<file path="config.mk">
export PLATFORM = ihp-sg13g2
export DESIGN_NAME = conv_encoder
export DESIGN_NICKNAME = d
export VERILOG_FILES = /design/src/rtl/conv_encoder.sv
export SDC_FILE = /design/constraint.sdc
export NUM_CORES = 1
export LEC_CHECK = 0
export BUFFER_PORTS_ARGS = -buffer_cell sg13g2_buf_2
export CORE_AREA = 25 25 88 91
export DETAILED_ROUTE_END_ITERATION = 16
export DIE_AREA = 0 0 113 116
export PLACE_DENSITY = 0.52
export SLEW_MARGIN = 15
export SYNTH_ARGS = -nofsm -noshare
export SYNTH_HDL_FRONTEND = slang
export SYNTH_SLANG_ARGS = --single-unit
</file>
<file path="constraint.sdc">
create_clock -name clk -period 1.78 [get_ports clk]
set_input_delay 0.178 -clock clk [delete_from_list [all_inputs] [get_ports clk]]
set_output_delay 0.178 -clock clk [all_outputs]
set_load 0.02 [all_outputs]
</file>
<file path="src/rtl/conv_encoder.sv">
// conv_encoder
// Rate-1/2, constraint-length-3 convolutional encoder (G0 = 7 octal, G1 = 5 octal).
// Information bits are accepted with a valid/ready handshake. Code symbols are
// held on tx while seq_rdy is high until the decoder side acknowledges them
// with data_ack. Frames are FRAME_LEN information bits long.
//
// Optional feature macro: CONV_ENC_TAIL_EN
//   defined   : two zero tail bits are appended to each frame, so enc_state
//               returns to 00 at every frame end.
//   undefined : no tail. The shift register carries over between frames
//               (continuous stream) and is cleared only by rst.
//
// Ports
//   clk        : clock, all logic on the rising edge
//   rst        : synchronous active-high reset
//   in_bit     : information bit
//   in_valid   : in_bit is valid
//   in_ready   : encoder takes in_bit this cycle
//   tx         : code symbol {G0 output, G1 output}, registered
//   seq_rdy    : tx holds a valid symbol, registered
//   data_ack   : downstream consumes tx this cycle
//   frame_done : one-cycle pulse after the final symbol of a frame is acknowledged
//   enc_state  : encoder shift register {u[n-1], u[n-2]}
module conv_encoder #(
    parameter int FRAME_LEN = 8
) (
    input  logic       clk,
    input  logic       rst,
    input  logic       in_bit,
    input  logic       in_valid,
    output logic       in_ready,
    output logic [1:0] tx,
    output logic       seq_rdy,
    input  logic       data_ack,
    output logic       frame_done,
    output logic [1:0] enc_state
);

`ifdef CONV_ENC_TAIL_EN
    typedef enum logic [1:0] {
        ST_DATA = 2'd0,
        ST_TAIL = 2'd1,
        ST_WAIT = 2'd2
    } fsm_t;
`else
    typedef enum logic [1:0] {
        ST_DATA = 2'd0,
        ST_WAIT = 2'd2
    } fsm_t;
`endif

    localparam logic [7:0] LAST_IDX = 8'(FRAME_LEN - 1);

    // One trellis step: symbol for input u from state {a, b}.
    function automatic logic [1:0] encode_sym(input logic u, input logic [1:0] st);
        encode_sym = {u ^ st[1] ^ st[0], u ^ st[0]};
    endfunction

    fsm_t       fsm_r;
    logic [7:0] bit_cnt_r;
    logic [1:0] tx_r;
    logic       seq_rdy_r;
    logic       frame_done_r;
    logic [1:0] enc_state_r;
`ifdef CONV_ENC_TAIL_EN
    logic       tail_cnt_r;
`endif

    logic free_s;
    logic accept_s;
    logic tail_load_s;
    logic load_s;
    logic load_bit_s;
    logic retire_s;

    // Handshake decode: the single output slot is free when empty or being consumed.
    always_comb begin
        free_s   = 1'b0;
        accept_s = 1'b0;
        retire_s = 1'b0;
        if (!seq_rdy_r || data_ack) begin
            free_s = 1'b1;
        end else begin
            free_s = 1'b0;
        end
        if (fsm_r == ST_DATA) begin
            accept_s = in_valid && free_s;
        end else begin
            accept_s = 1'b0;
        end
        retire_s = seq_rdy_r && data_ack;
    end

    // Tail symbols (input forced to 0) are loaded whenever the slot frees up.
    always_comb begin
        tail_load_s = 1'b0;
`ifdef CONV_ENC_TAIL_EN
        if (fsm_r == ST_TAIL) begin
            tail_load_s = free_s;
        end else begin
            tail_load_s = 1'b0;
        end
`endif
        load_s = accept_s || tail_load_s;
        if (accept_s) begin
            load_bit_s = in_bit;
        end else begin
            load_bit_s = 1'b0;
        end
    end

    // Encoder datapath, output slot and frame-sequencing FSM.
    always_ff @(posedge clk) begin
        if (rst) begin
            fsm_r        <= ST_DATA;
            bit_cnt_r    <= 8'd0;
            tx_r         <= 2'b00;
            seq_rdy_r    <= 1'b0;
            frame_done_r <= 1'b0;
            enc_state_r  <= 2'b00;
`ifdef CONV_ENC_TAIL_EN
            tail_cnt_r   <= 1'b0;
`endif
        end else begin
            frame_done_r <= 1'b0;

            // A load in the same cycle as an acknowledge replaces the symbol
            // without dropping seq_rdy, so there is no bubble.
            if (load_s) begin
                tx_r        <= encode_sym(load_bit_s, enc_state_r);
                seq_rdy_r   <= 1'b1;
                enc_state_r <= {load_bit_s, enc_state_r[1]};
            end else if (retire_s) begin
                seq_rdy_r   <= 1'b0;
            end

            case (fsm_r)
                ST_DATA: begin
                    if (accept_s) begin
                        bit_cnt_r <= bit_cnt_r + 8'd1;
                        if (bit_cnt_r == LAST_IDX) begin
`ifdef CONV_ENC_TAIL_EN
                            fsm_r      <= ST_TAIL;
                            tail_cnt_r <= 1'b0;
`else
                            fsm_r      <= ST_WAIT;
`endif
                        end
                    end
                end
`ifdef CONV_ENC_TAIL_EN
                ST_TAIL: begin
                    if (tail_load_s) begin
                        tail_cnt_r <= 1'b1;
                        if (tail_cnt_r) begin
                            fsm_r <= ST_WAIT;
                        end
                    end
                end
`endif
                ST_WAIT: begin
                    // Nothing is loaded here, so an acknowledge retires the final symbol.
                    if (retire_s) begin
                        frame_done_r <= 1'b1;
                        bit_cnt_r    <= 8'd0;
                        fsm_r        <= ST_DATA;
                    end
                end
                default: begin
                    fsm_r <= ST_DATA;
                end
            endcase
        end
    end

    assign in_ready   = accept_ok();
    assign tx         = tx_r;
    assign seq_rdy    = seq_rdy_r;
    assign frame_done = frame_done_r;
    assign enc_state  = enc_state_r;

    // in_ready is the DATA-state slot-free condition.
    function automatic logic accept_ok();
        accept_ok = (fsm_r == ST_DATA) && free_s;
    endfunction

endmodule
</file>
=== Word level (Yosys, flattened, before mapping) ===
Index checks and enable logic that the tools add are counted.

* Register bits: 16
* Input port bits: 5
* Output and inout port bits: 7
* Word-level logic and storage cells: 40

* $add $sub $neg: 1
* Eq/ne operators: 5
* Mux-type cells: 13
* Bitwise logic cells: 4
* Reductions and logical operators: 11

{| class="wikitable"
|+ Operators by type and width
! kind !! number
|-
| 8-bit two-way mux || 2
|-
| 8-bit one-hot mux with 2 select lines || 1
|-
| 8-bit by 1-bit adder with 8-bit output (second input constant) || 1
|-
| 8-bit by 3-bit == test with 1-bit output (second input constant) || 1
|-
| 1-bit two-way mux || 6
|-
| 2-bit two-way mux || 3
|-
| 2-bit inequality test (second input constant) || 3
|-
| 3-bit AND reduction || 2
|-
| 2-bit one-hot mux with 2 select lines || 1
|-
| 2-bit nonzero test || 2
|-
| 1-bit logical AND || 3
|-
| 1-bit bitwise XOR || 3
|-
| 2-bit == test (second input constant) || 1
|-
| 2-bit logical NOT || 1
|-
| 2-bit OR reduction || 1
|-
| 1-bit logical NOT || 1
|-
| 1-bit logical OR || 1
|-
| 1-bit NOT || 1
|}

=== Longest topological paths before layout ===
Gate-level depths: netlist of run 1.

* Word-level depth: 8
* Depth in mapped cells: 4
* Gate-level depth less buffers: 4

=== Worst setup path before layout of run 1 ===
OpenSTA, ideal clock, no wires.

* Path type: register -> register
* From: register seq_rdy_r, in the netlist seq_rdy
* To: register bit_cnt_r[7]
* Library setup time: 0.129 ns
* Arrival time: 0.859 ns
* Required time: 1.651 ns
* Path slack: 0.792 ns
* Cell stages (with the launch flop): 5
* Path buffers: 0
* Period minus slack after synthesis: 0.988 ns
* Cells stage by stage: dfrbpq_1 mux2_2 nand4_1 or3_1 a21oi_1

* Longest elaborated chain between the ends: 7
* Elaborated cells between the ends (all ways): 9
* Those cells by class: eq/ne (2); mux (2); reduce/logical (5)

{| class="wikitable"
|+ RTL lines
! element !! RTL line !! RTL
|-
| from (decl) || 62 || <nowiki>logic seq_rdy_r;</nowiki>
|-
| from (signal assigned) || 118 || <nowiki>seq_rdy_r <= 1'b0;</nowiki>
|-
| from (signal assigned) || 131 || <nowiki>seq_rdy_r <= 1'b1;</nowiki>
|-
| from (signal assigned) || 134 || <nowiki>seq_rdy_r <= 1'b0;</nowiki>
|-
| 1-bit logical NOT || 81 || <nowiki>if (!seq_rdy_r || data_ack) begin</nowiki>
|-
| 1-bit logical OR || 81 ||
|-
| 1-bit two-way mux || 81 ||
|-
| 1-bit logical AND || 87 || <nowiki>accept_s = in_valid && free_s;</nowiki>
|-
| 1-bit two-way mux || 86 || <nowiki>if (fsm_r == ST_DATA) begin</nowiki>
|-
| 2-bit inequality test (no source line) || - ||
|-
| 3-bit AND reduction (no source line) * || - ||
|-
| to (signal assigned) || 140 || <nowiki>bit_cnt_r <= bit_cnt_r + 8'd1;</nowiki>
|-
| to (decl) || 60 || <nowiki>logic [7:0] bit_cnt_r;</nowiki>
|}

Every way passes the cells marked *; elsewhere a longest branch is shown, timed or not.
A chain may end at the register's enable or synchronous reset.

=== Worst setup path in the final report of run 1 ===
* From: register fsm_r[1]
* To: register bit_cnt_r[7]

* Longest elaborated chain between the ends: 4
* Elaborated cells between the ends (all ways): 8
* Those cells by class: eq/ne (3); mux (2); reduce/logical (3)

{| class="wikitable"
|+ RTL lines
! element !! RTL line !! RTL
|-
| from (decl) || 59 || <nowiki>fsm_t fsm_r;</nowiki>
|-
| from (signal assigned) || 115 || <nowiki>fsm_r <= ST_DATA;</nowiki>
|-
| from (signal assigned) || 146 || <nowiki>fsm_r <= ST_WAIT;</nowiki>
|-
| from (signal assigned) || 166 || <nowiki>fsm_r <= ST_DATA;</nowiki>
|-
| 2-bit logical NOT || 86, 137 ||
|-
| 1-bit two-way mux || 86 ||
|-
| 2-bit inequality test (no source line) || - ||
|-
| 3-bit AND reduction (no source line) || - ||
|}

Several ways; a longest one is shown, not always the timed one.

==> out/metrics.cfg, run 1 <==
[run_status]
status = finished, final reports clean

[timing]
hold_viol_final = 0
worst_slack_ns = 0.717
setup_tns_ns = 0
slew_headroom_pct = 89.6
fin_worst_skew_ns = 0.00349
drv_fanout = 0
rsz0062_at_grt = no
slew_viol_final = 0
finalCritPeriodShare_pct = 59.7
worst_slew_pin_slew_ns = 0.260
period_needed_ns = 1.06
finalSetupViolations = 0
max_freq_mhz = 941

[worst_setup_path]
cp-start-kind = flip-flop
crit_required_ns = 1.83
reg2reg_depth = 4
rr_startpoint = fsm_r[1]$_SDFFE_PP0P_
max_stage_delay_ns = 0.25
crit_start = fsm_r[1]$_SDFFE_PP0P_
worstSetupPathType = flip-flop to flip-flop
cpMaxStageDelayCell = nand4_1
crit_path_end = bit_cnt_r[7]$_SDFFE_PP0P_
critPathCaptureType = flip-flop
cp_cell_sequence = mux2_2 > nand4_1 > or3_1 > a21oi_1
ff2ff_setup_slack_ns = 0.72
arrival_ns = 1.11
r2r_end = bit_cnt_r[7]$_SDFFE_PP0P_
crit_fanout = 5

[clock_tree]
numCtsBuffers = 5
cts_resized = 0
insertion_delay_ns = 0.18
cts_buffer_depth = 2
postCtsHoldBufs = 0
cts_root_buf = buf_2
path_clk_slew_ns = 0.05
htree_num_levels = 2
clock_sinks = 15
cts_setup_buffers = 0
cts_tree = done

[floorplan]
dieArea_sq_mm = 0.0131
dieWidth_um = 113
fp.dieH_um = 116
rows = 17
taps = 0
top_level_ports = 12
start_util_pct = 32.7
coreArea_sq_mm = 0.00401

[run]
maxCapViolCount = 0

[layout]
diodes = 0
nFillCells = 258
area_growth_pct = 19.8
final_cell_mix = buf_2, dfrbpq_1, tiehi
multi_input_area_sq_um = 552
drive_gt1_share_pct = 17.0
final_nets = 112
final_common_cell = buf_2
regArea_sq_um = 735
post-route-cell-area_sq_mm = 0.00157

[drt]
drc = 0
wl_metal4_um = 16
drtAntennaViolNets = 0
wl_metal3_um = 813
detail_route.vias_per_cell = 5.08
wl_um = 1920
wire_per_inst_um = 18.1
firstDrtPassIters = 4
metal2_length_um = 1090
drt-initial-drc-count = 45
via_count = 538

[logic_synthesis]
ys.flop_type = dfrbpq_1
synth-seq-cells = 15
synth_area_per_cell_sq_um = 17.7
netlist_instances = 74
ys_types = 23
netlist_area_sq_mm = 0.00131
yosysWarnings = 1
yosysSeqAreaShare_pct = 56.1

[global_routing]
grt-ovfl-total = 0
grt_max_degree = 9
grt_pass1_vias = 538
antenna_found_initial = 0
grt_pass1_wl_um = 3090
groute.usage.overall_pct = 2.31

[pwr]
p_per_area_mw_per_mm2 = 406
irDropWorstVdd_uv = 2270
p_leak_nw = 157

[worst_hold_path]
holdPathStages = 2
hold_class = primary input to flip-flop

[place]
placed_area_sq_mm = 0.00152
io_buffer_count = 11
hpwl_um = 1510
place_congestion = 0.479
dp_worst_setup_slack_ns = 0.654

-- worst min-delay path by stage --
stage	start	endpoint
floorplan	rst	enc_state[0]$_SDFFE_PP0P_
global placement	tx[1]$_SDFFE_PP0P_	tx[1]$_SDFFE_PP0P_
detailed placement	tx[1]$_SDFFE_PP0P_	tx[1]$_SDFFE_PP0P_
CTS	rst	tx[1]$_SDFFE_PP0P_
global route	data_ack	frame_done$_SDFF_PP0_
finish	rst	seq_rdy$_SDFFE_PP0P_
-- routing by layer --
layer	share of wire, %	global-route usage (%)	vias to the layer above
Metal1	-	-	310
Metal4	0.83	0	0
Metal3	42	3.58	4
Metal5	0	0	-
Metal2	57	5.87	224
-- area by class of cell --
cell class / count / share of cell area [%]
multi-input combinational: 55 / 35.1
clock inverter: 1 / 0.347
inverter: 3 / 1.04
sequential: 15 / 46.8
clock buffer: 5 / 2.89
tie: 15 / 6.94
timing repair buffer: 12 / 6.82
-- report_power, final --
part / internal, W / switching [W]
Clock: 0.0000570 / 0.0000693
Combinational: 0.0000166 / 0.0000238
Sequential: 0.000466 / 0.00000416
Total: 0.000540 / 0.0000973
-- critical path, delay by kind of cell (launching register included) --
family             cells  cell delay [ns]
AOI/OAI and AO/OA      1             0.07
muxes                  1             0.19
DFF                    1             0.22
and+or+nand+nor        2             0.46
-- kinds of logic after synthesis --
logic type	synth area share [%]
and+or+nand+nor	23.5
buffers and inverters	1.25
xor gates and xnor gates	6.65
DFF	56.1
other	0.554
muxes	2.91
AOI/OAI and AO/OA	9.00
-- sequential cells by signal, summed over array words and instances (netlist names) --
register / cells
seq_rdy: 1
enc_state: 2
tx: 2
fsm_r: 1
frame_done: 1
bit_cnt_r: 8
-- metrics by stage --
step	power, W	utilization, %	hold slack [ns]	cells
after floorplan	0.000502	-	0.231	88
after global placement	0.000517	37.9	0.280	100
after detailed placement	0.000517	37.9	0.290	100
after CTS	0.000645	39.1	0.161	106
after global routing	0.000667	39.1	0.155	106
final	0.000637	39.1	0.171	106
-- synthesized netlist by cell type, types with 2 or more instances --
library cell  instances  share of area, %
dfrbpq_1             15                56
a21oi_1              10               6.9
nand2_1               8               4.4
nor2_1                8               4.4
inv_1                 3               1.2
nand2b_1              3               2.1
nand3_1               3               2.1
o21ai_1               3               2.1
xnor2_1               3               3.3
xor2_1                3               3.3
nor2b_1               2               1.4
or3_1                 2               1.9
Note: power is estimated with default switching activity, not from simulation.
==> inputs of run 2 (changes only) <==
- PLACE_DENSITY: 0.52 -> 0.53
- clock period: 1.78 -> 0.9 ns (I/O delays scaled with it)
==> run 2 against run 1 <==
Highest routed layer is now Metal3. Critical endpoint is now bit_cnt_r[6]$_SDFFE_PP0P_. Sequential share of layout area is 2.2 points lower. Die area is the same. Non-clock buffer count up 9. Clock power is 120% higher. First-iteration DRC count down 31%. Total power increased by 100%. Flip-flop and latch count unchanged.
==> out/metrics.cfg, run 2 (synthesized netlist as in run 1, its figures left out) <==
[run_status]
status = finished, final reports clean  ; unchanged

[worst_setup_path]
cp_num_buf_inv = 1  ; was 0
arrival_ns = 0.93  ; was 1.11 ns
max_stage_delay_ns = 0.19  ; was 0.25 ns
worstSetupPathType = flip-flop to flip-flop  ; unchanged
cpMaxStageDelayCell = dfrbpq_2  ; was nand4_1
critPathCaptureType = flip-flop  ; unchanged
crit_required_ns = 0.96  ; was 1.83 ns
cp_cell_sequence = mux2_2 > nand4_1 > buf_2 > or3_1 > a21oi_1  ; was mux2_2 > nand4_1 > or3_1 > a21oi_1
rr_startpoint = fsm_r[1]$_SDFFE_PP0P_  ; unchanged
crit_start = fsm_r[1]$_SDFFE_PP0P_  ; unchanged
crit_fanout = 5  ; unchanged
cp-start-kind = flip-flop  ; unchanged
critPathTopFamily = simple AND/OR/NAND/NOR gates  ; unchanged

[layout]
area_growth_pct = 27.0  ; was 19.8%
largest_reg_flops = 8  ; unchanged
final_nets = 121  ; was 112
final_common_cell = buf_2  ; unchanged
drive_gt1_share_pct = 24.1  ; was 17.0%
final_cell_mix = buf_2, tiehi, dfrbpq_1  ; was buf_2, dfrbpq_1, tiehi
top_register = bit_cnt_r  ; unchanged
final_core_util_pct = 41.5  ; was 39.1%
diodes = 0  ; unchanged
stdcell_count = 116  ; was 106
post-route-cell-area_sq_mm = 0.00166  ; was 0.00157 sq mm
nFillCells = 260  ; was 258

[pwr]
clkPwrFrac_pct = 21.4  ; was 19.8%
seqPwrFrac_pct = 71.9  ; was 73.8%
p_sw_w = 0.000209  ; was 0.0000973 W
power_frac_comb_pct = 6.7  ; was 6.3%
irDropWorstVdd_uv = 3330  ; was 2270 uV
swShare_pct = 16.2  ; was 15.3%
p_leak_nw = 150  ; was 157 nW
p_per_area_mw_per_mm2 = 779  ; was 406 mW/mm^2
internal-power_w = 0.00109  ; was 0.000540 W
totalPowerFinal_w = 0.00130  ; was 0.000637 W

[floorplan]
dieWidth_um = 113  ; unchanged
rows = 17  ; unchanged
coreArea_sq_mm = 0.00401  ; unchanged
top_level_ports = 12  ; unchanged
fp.dieH_um = 116  ; unchanged
start_util_pct = 32.7  ; unchanged
taps = 0  ; unchanged
dieArea_sq_mm = 0.0131  ; unchanged

[clock_tree]
numCtsBuffers = 5  ; unchanged
insertion_delay_ns = 0.18  ; about the same
htree_num_levels = 2  ; unchanged
cts_root_buf = buf_2  ; unchanged
clock_sinks = 15  ; unchanged
cts_buffer_depth = 2  ; unchanged
postCtsHoldBufs = 0  ; unchanged
path_clk_slew_ns = 0.06  ; was 0.05 ns
cts_tree = done  ; unchanged

[place]
hpwl_um = 1560  ; was 1510 um
io_buffer_count = 11  ; unchanged
placed_area_sq_mm = 0.00158  ; was 0.00152 sq mm
dp_cells = 107  ; was 100
place_congestion = 0.483  ; was 0.479

[drt]
drt-initial-drc-count = 31  ; was 45
wl_metal3_um = 846  ; was 813 um
metal2_length_um = 1180  ; was 1090 um
wl_metal4_um = 0  ; was 16 um
wire_per_inst_um = 17.5  ; was 18.1 um
drc = 0  ; unchanged
detail_route.vias_per_cell = 4.85  ; was 5.08
drtAntennaViolNets = 0  ; unchanged
wl_um = 2030  ; was 1920 um
firstDrtPassIters = 3  ; was 4
via_count = 563  ; was 538

[worst_hold_path]
hp-start = rst  ; unchanged
hold_class = primary input to flip-flop  ; unchanged

[global_routing]
grt_pass1_vias = 581  ; was 538
grt_pass1_wl_um = 3300  ; was 3090 um
grt-ovfl-total = 0  ; unchanged
groute.usage.overall_pct = 2.38  ; was 2.31%
grt_max_degree = 9  ; unchanged
antenna_found_initial = 0  ; unchanged

[timing]
worst_slew_pin_slew_ns = 0.150  ; was 0.260 ns
period_needed_ns = 0.869  ; was 1.06 ns
finalSetupViolations = 0  ; unchanged
slew_viol_final = 0  ; unchanged
finalCritPeriodShare_pct = 96.5  ; was 59.7%
rsz0062_at_grt = yes  ; was no
setup_tns_ns = 0  ; unchanged
fin_worst_skew_ns = 0.00857  ; was 0.00349 ns
max_freq_mhz = 1150  ; was 941 MHz
slew_headroom_pct = 94.0  ; was 89.6%
hold_viol_final = 0  ; unchanged
drv_fanout = 0  ; unchanged

[run]
maxCapViolCount = 0  ; unchanged

-- run 2: changes by cell type in the layout (fill, tap and decap cells not counted) --
| cell | before | now |
|---|---|---|
| dfrbpq_2 | 0 | 4 |
| nand2_1 | 8 | 7 |
| buf_1 | 1 | 7 |
| buf_2 | 16 | 20 |
| nor2b_1 | 2 | 1 |
| nand2_2 | 0 | 1 |
| nor2b_2 | 0 | 1 |
| dfrbpq_1 | 15 | 11 |
-- run 2: final timing paths --
kind                               end  slack (ns)  cells past startpoint
max          bit_cnt_r[6]$_SDFFE_PP0P_        0.03                      5
min               seq_rdy$_SDFFE_PP0P_        0.09                      2
max reg2reg  bit_cnt_r[6]$_SDFFE_PP0P_        0.03                      5
min reg2reg         tx[1]$_SDFFE_PP0P_        0.30                      2
-- run 2: layout make-up --
class | count | area, sq um | area share, %
multi-input combinational | 55 | 559 | 33.6
clock buffer | 6 | 52.6 | 3.16
tie | 15 | 109 | 6.54
clock inverter | 1 | 5.44 | 0.327
timing repair buffer | 21 | 180 | 10.8
sequential | 15 | 742 | 44.6
inverter | 3 | 16.3 | 0.981
-- run 2: timing repair --
item | in CTS | in global routing
pin swaps | 0 | 2
setup buffers | 1 | 1
endpoints found under the setup margin | 3 | 8
cloned | 0 | 0
gates resized for setup | 1 | 5
-- run 2: through the flow --
step,setup slack [ns],hold slack (ns)
2_1_floorplan,-0.00738,0.143
3_3_place_gp,0.00640,0.273
3_5_place_dp,-0.00732,0.274
4_1_cts,0.0198,0.0827
5_1_grt,-0.00404,0.0710
6_report,0.0314,0.0857
-- run 2: power groups by stage --
stage               Combinational (W)  Sequential [W]  Clock (W)
CTS                         0.0000852        0.000930   0.000285
floorplan                   0.0000443        0.000950          0
detailed placement          0.0000833        0.000944          0
global route                0.0000982        0.000932   0.000317
finish                      0.0000869        0.000932   0.000277
global placement            0.0000837        0.000943          0
-- run 2: per-layer routing --
layer / up-vias / GRT usage, % / part of all wire [%]
Metal5: - / 0 / 0
Metal4: 0 / 0 / 0
Metal3: 0 / 3.64 / 42
Metal2: 233 / 6.12 / 58
Metal1: 330 / - / -
==> inputs of run 3 (changes only) <==
- CORE_AREA: 25 25 88 91 -> 18 18 81 84
- DIE_AREA: 0 0 113 116 -> 0 0 99 102
==> run 3 against run 2 <==
Flip-flop and latch count unchanged. Global-route usage rose by 0.87 points. Total power barely moved. Final cell count is the same. Setup slack got worse by 0.016 ns. Critical endpoint is now bit_cnt_r[7]$_SDFFE_PP0P_. Largest power group unchanged.
==> out/metrics.cfg, run 3 (synthesized netlist as in run 1, its figures left out) <==
[floorplan]
start_util_pct = 32.7  ; unchanged
fp.dieH_um = 102  ; was 116 um
coreArea_sq_mm = 0.00401  ; unchanged
top_level_ports = 12  ; unchanged
dieWidth_um = 99  ; was 113 um
taps = 0  ; unchanged
rows = 17  ; unchanged
dieArea_sq_mm = 0.0101  ; was 0.0131 sq mm

[drt]
detail_route.vias_per_cell = 4.81  ; was 4.85
via_count = 558  ; was 563
wl_um = 2080  ; was 2030 um
drt-initial-drc-count = 23  ; was 31
drc = 0  ; unchanged
firstDrtPassIters = 4  ; was 3
wire_per_inst_um = 17.9  ; was 17.5 um
drtAntennaViolNets = 0  ; unchanged

[layout]
drive_gt1_share_pct = 25.9  ; was 24.1%
final_cell_mix = buf_2, tiehi, dfrbpq_1  ; unchanged
final_nets = 121  ; unchanged
area_growth_pct = 28.0  ; was 27.0%
largest_reg_flops = 8  ; unchanged
final_common_cell = buf_2  ; unchanged
top_register = bit_cnt_r  ; unchanged
diodes = 0  ; unchanged
nFillCells = 269  ; was 260

[timing]
slew_viol_final = 0  ; unchanged
drv_fanout = 0  ; unchanged
slew_headroom_pct = 94.5  ; was 94.0%
hold_viol_final = 0  ; unchanged
fin_worst_skew_ns = 0.00486  ; was 0.00857 ns
finalSetupViolations = 0  ; unchanged
finalCritPeriodShare_pct = 98.3  ; was 96.5%
rsz0062_at_grt = yes  ; unchanged
setup_tns_ns = 0  ; unchanged
worst_slack_ns = 0.0153  ; was 0.0314 ns
max_freq_mhz = 1130  ; was 1150 MHz
period_needed_ns = 0.885  ; was 0.869 ns
worst_slew_pin_slew_ns = 0.139  ; was 0.150 ns

[pwr]
clkPwrFrac_pct = 21.2  ; was 21.4%
totalPowerFinal_w = 0.00129  ; was 0.00130 W
internal-power_w = 0.00109  ; about the same
p_leak_nw = 148  ; was 150 nW
seqPwrFrac_pct = 72.0  ; was 71.9%
p_sw_w = 0.000207  ; was 0.000209 W
irDropWorstVdd_uv = 2870  ; was 3330 uV
power_frac_comb_pct = 6.8  ; was 6.7%
swShare_pct = 16.0  ; was 16.2%
p_per_area_mw_per_mm2 = 772  ; was 779 mW/mm^2

[place]
place_congestion = 0.436  ; was 0.483
hpwl_um = 1600  ; was 1560 um
io_buffer_count = 11  ; unchanged
dp_worst_setup_slack_ns = 0.00470  ; was -0.00732 ns

[worst_hold_path]
holdPathEnd = enc_state[1]$_SDFFE_PP0P_  ; was seq_rdy$_SDFFE_PP0P_
hold_class = primary input to flip-flop  ; unchanged
hp-start = in_bit  ; was rst
holdPathStages = 3  ; was 2

[clock_tree]
htree_num_levels = 2  ; unchanged
cts_root_buf = buf_2  ; unchanged
numCtsBuffers = 5  ; unchanged
insertion_delay_ns = 0.18  ; about the same
cts_buffer_depth = 2  ; unchanged
cts_tree = done  ; unchanged
path_clk_slew_ns = 0.05  ; was 0.06 ns
clock_sinks = 15  ; unchanged

[worst_setup_path]
r2r_end = bit_cnt_r[7]$_SDFFE_PP0P_  ; was bit_cnt_r[6]$_SDFFE_PP0P_
cp-start-kind = flip-flop  ; unchanged
arrival_ns = 0.94  ; was 0.93 ns
ff2ff_setup_slack_ns = 0.02  ; was 0.03 ns
rr_startpoint = bit_cnt_r[4]$_SDFFE_PP0P_  ; was fsm_r[1]$_SDFFE_PP0P_
worstSetupPathType = flip-flop to flip-flop  ; unchanged
critPathCaptureType = flip-flop  ; unchanged
crit_required_ns = 0.96  ; about the same
reg2reg_depth = 5  ; unchanged
crit_fanout = 5  ; unchanged

[run_status]
status = finished, final reports clean  ; unchanged

[global_routing]
grt_max_degree = 9  ; unchanged
grt-ovfl-total = 0  ; unchanged
groute.usage.overall_pct = 3.25  ; was 2.38%
grt_pass1_wl_um = 3400  ; was 3300 um
antenna_found_initial = 0  ; unchanged
grt_pass1_vias = 606  ; was 581

[run]
maxCapViolCount = 0  ; unchanged

[run 3: layer usage]
metal / GRT usage [%] / wire [um]
Metal2: 8.89 / 1280
Metal5: 0 / 0
Metal3: 4.57 / 802
Metal4: 0 / 1
[run 3: cell type report]
cell class / count / area [sq um] / share of cell area [%]
Multi-Input combinational cell: 55 / 573 / 34.2
Tie cell: 15 / 109 / 6.49
Clock buffer: 6 / 52.6 / 3.14
Inverter: 3 / 16.3 / 0.974
Timing Repair Buffer: 21 / 178 / 10.6
Sequential cell: 15 / 742 / 44.3
Clock inverter: 1 / 5.44 / 0.325
[run 3: timing repair]
item / in CTS / in global routing
setup buffers: 1 / 0
endpoints found under the hold margin: 0 / 0
gates resized for setup: 2 / 7
endpoints found under the setup margin: 5 / 11
hold buffers: 0 / 0
pin swaps: 0 / 1
[run 3: worst max-delay path by stage]
stage	start	to	slack [ns]	cells past startpoint
4_1_cts	bit_cnt_r[4]$_SDFFE_PP0P_	bit_cnt_r[6]$_SDFFE_PP0P_	0.005	5
5_1_grt	bit_cnt_r[4]$_SDFFE_PP0P_	bit_cnt_r[6]$_SDFFE_PP0P_	-0.05	5
2_1_floorplan	seq_rdy$_SDFFE_PP0P_	bit_cnt_r[6]$_SDFFE_PP0P_	-0.007	4
3_3_place_gp	fsm_r[1]$_SDFFE_PP0P_	enc_state[0]$_SDFFE_PP0P_	0.02	6
6_report	bit_cnt_r[4]$_SDFFE_PP0P_	bit_cnt_r[7]$_SDFFE_PP0P_	0.02	5
3_5_place_dp	fsm_r[1]$_SDFFE_PP0P_	enc_state[0]$_SDFFE_PP0P_	0.005	6
[run 3: worst max-delay path, cell delays in order (launching register included)]
cell and delay (ns):
dfrbpq_2 0.19, and3_1 0.13, nand4_1 0.11, buf_2 0.12, or3_1 0.15, a21oi_2 0.06
[run 3: metrics by stage]
| stage | std cells | utilization, % | hold slack [ns] | cell area, sq um |
|---|---|---|---|---|
| after floorplan | 88 | - | 0.143 | 1420 |
| after global placement | 108 | 39.4 | 0.274 | 1580 |
| after detailed placement | 108 | 39.4 | 0.278 | 1580 |
| after CTS | 116 | 41.2 | 0.0783 | 1650 |
| after global routing | 116 | 41.8 | 0.0904 | 1680 |
| final | 116 | 41.8 | 0.0924 | 1680 |
[run 3: power by group through the flow]
stage	combinational [W]	clock [W]	sequential [W]
after floorplan	0.0000443	0	0.000950
after global placement	0.0000832	0	0.000944
after detailed placement	0.0000839	0	0.000944
after CTS	0.0000862	0.000286	0.000931
after global routing	0.0000998	0.000316	0.000931
final	0.0000883	0.000274	0.000932
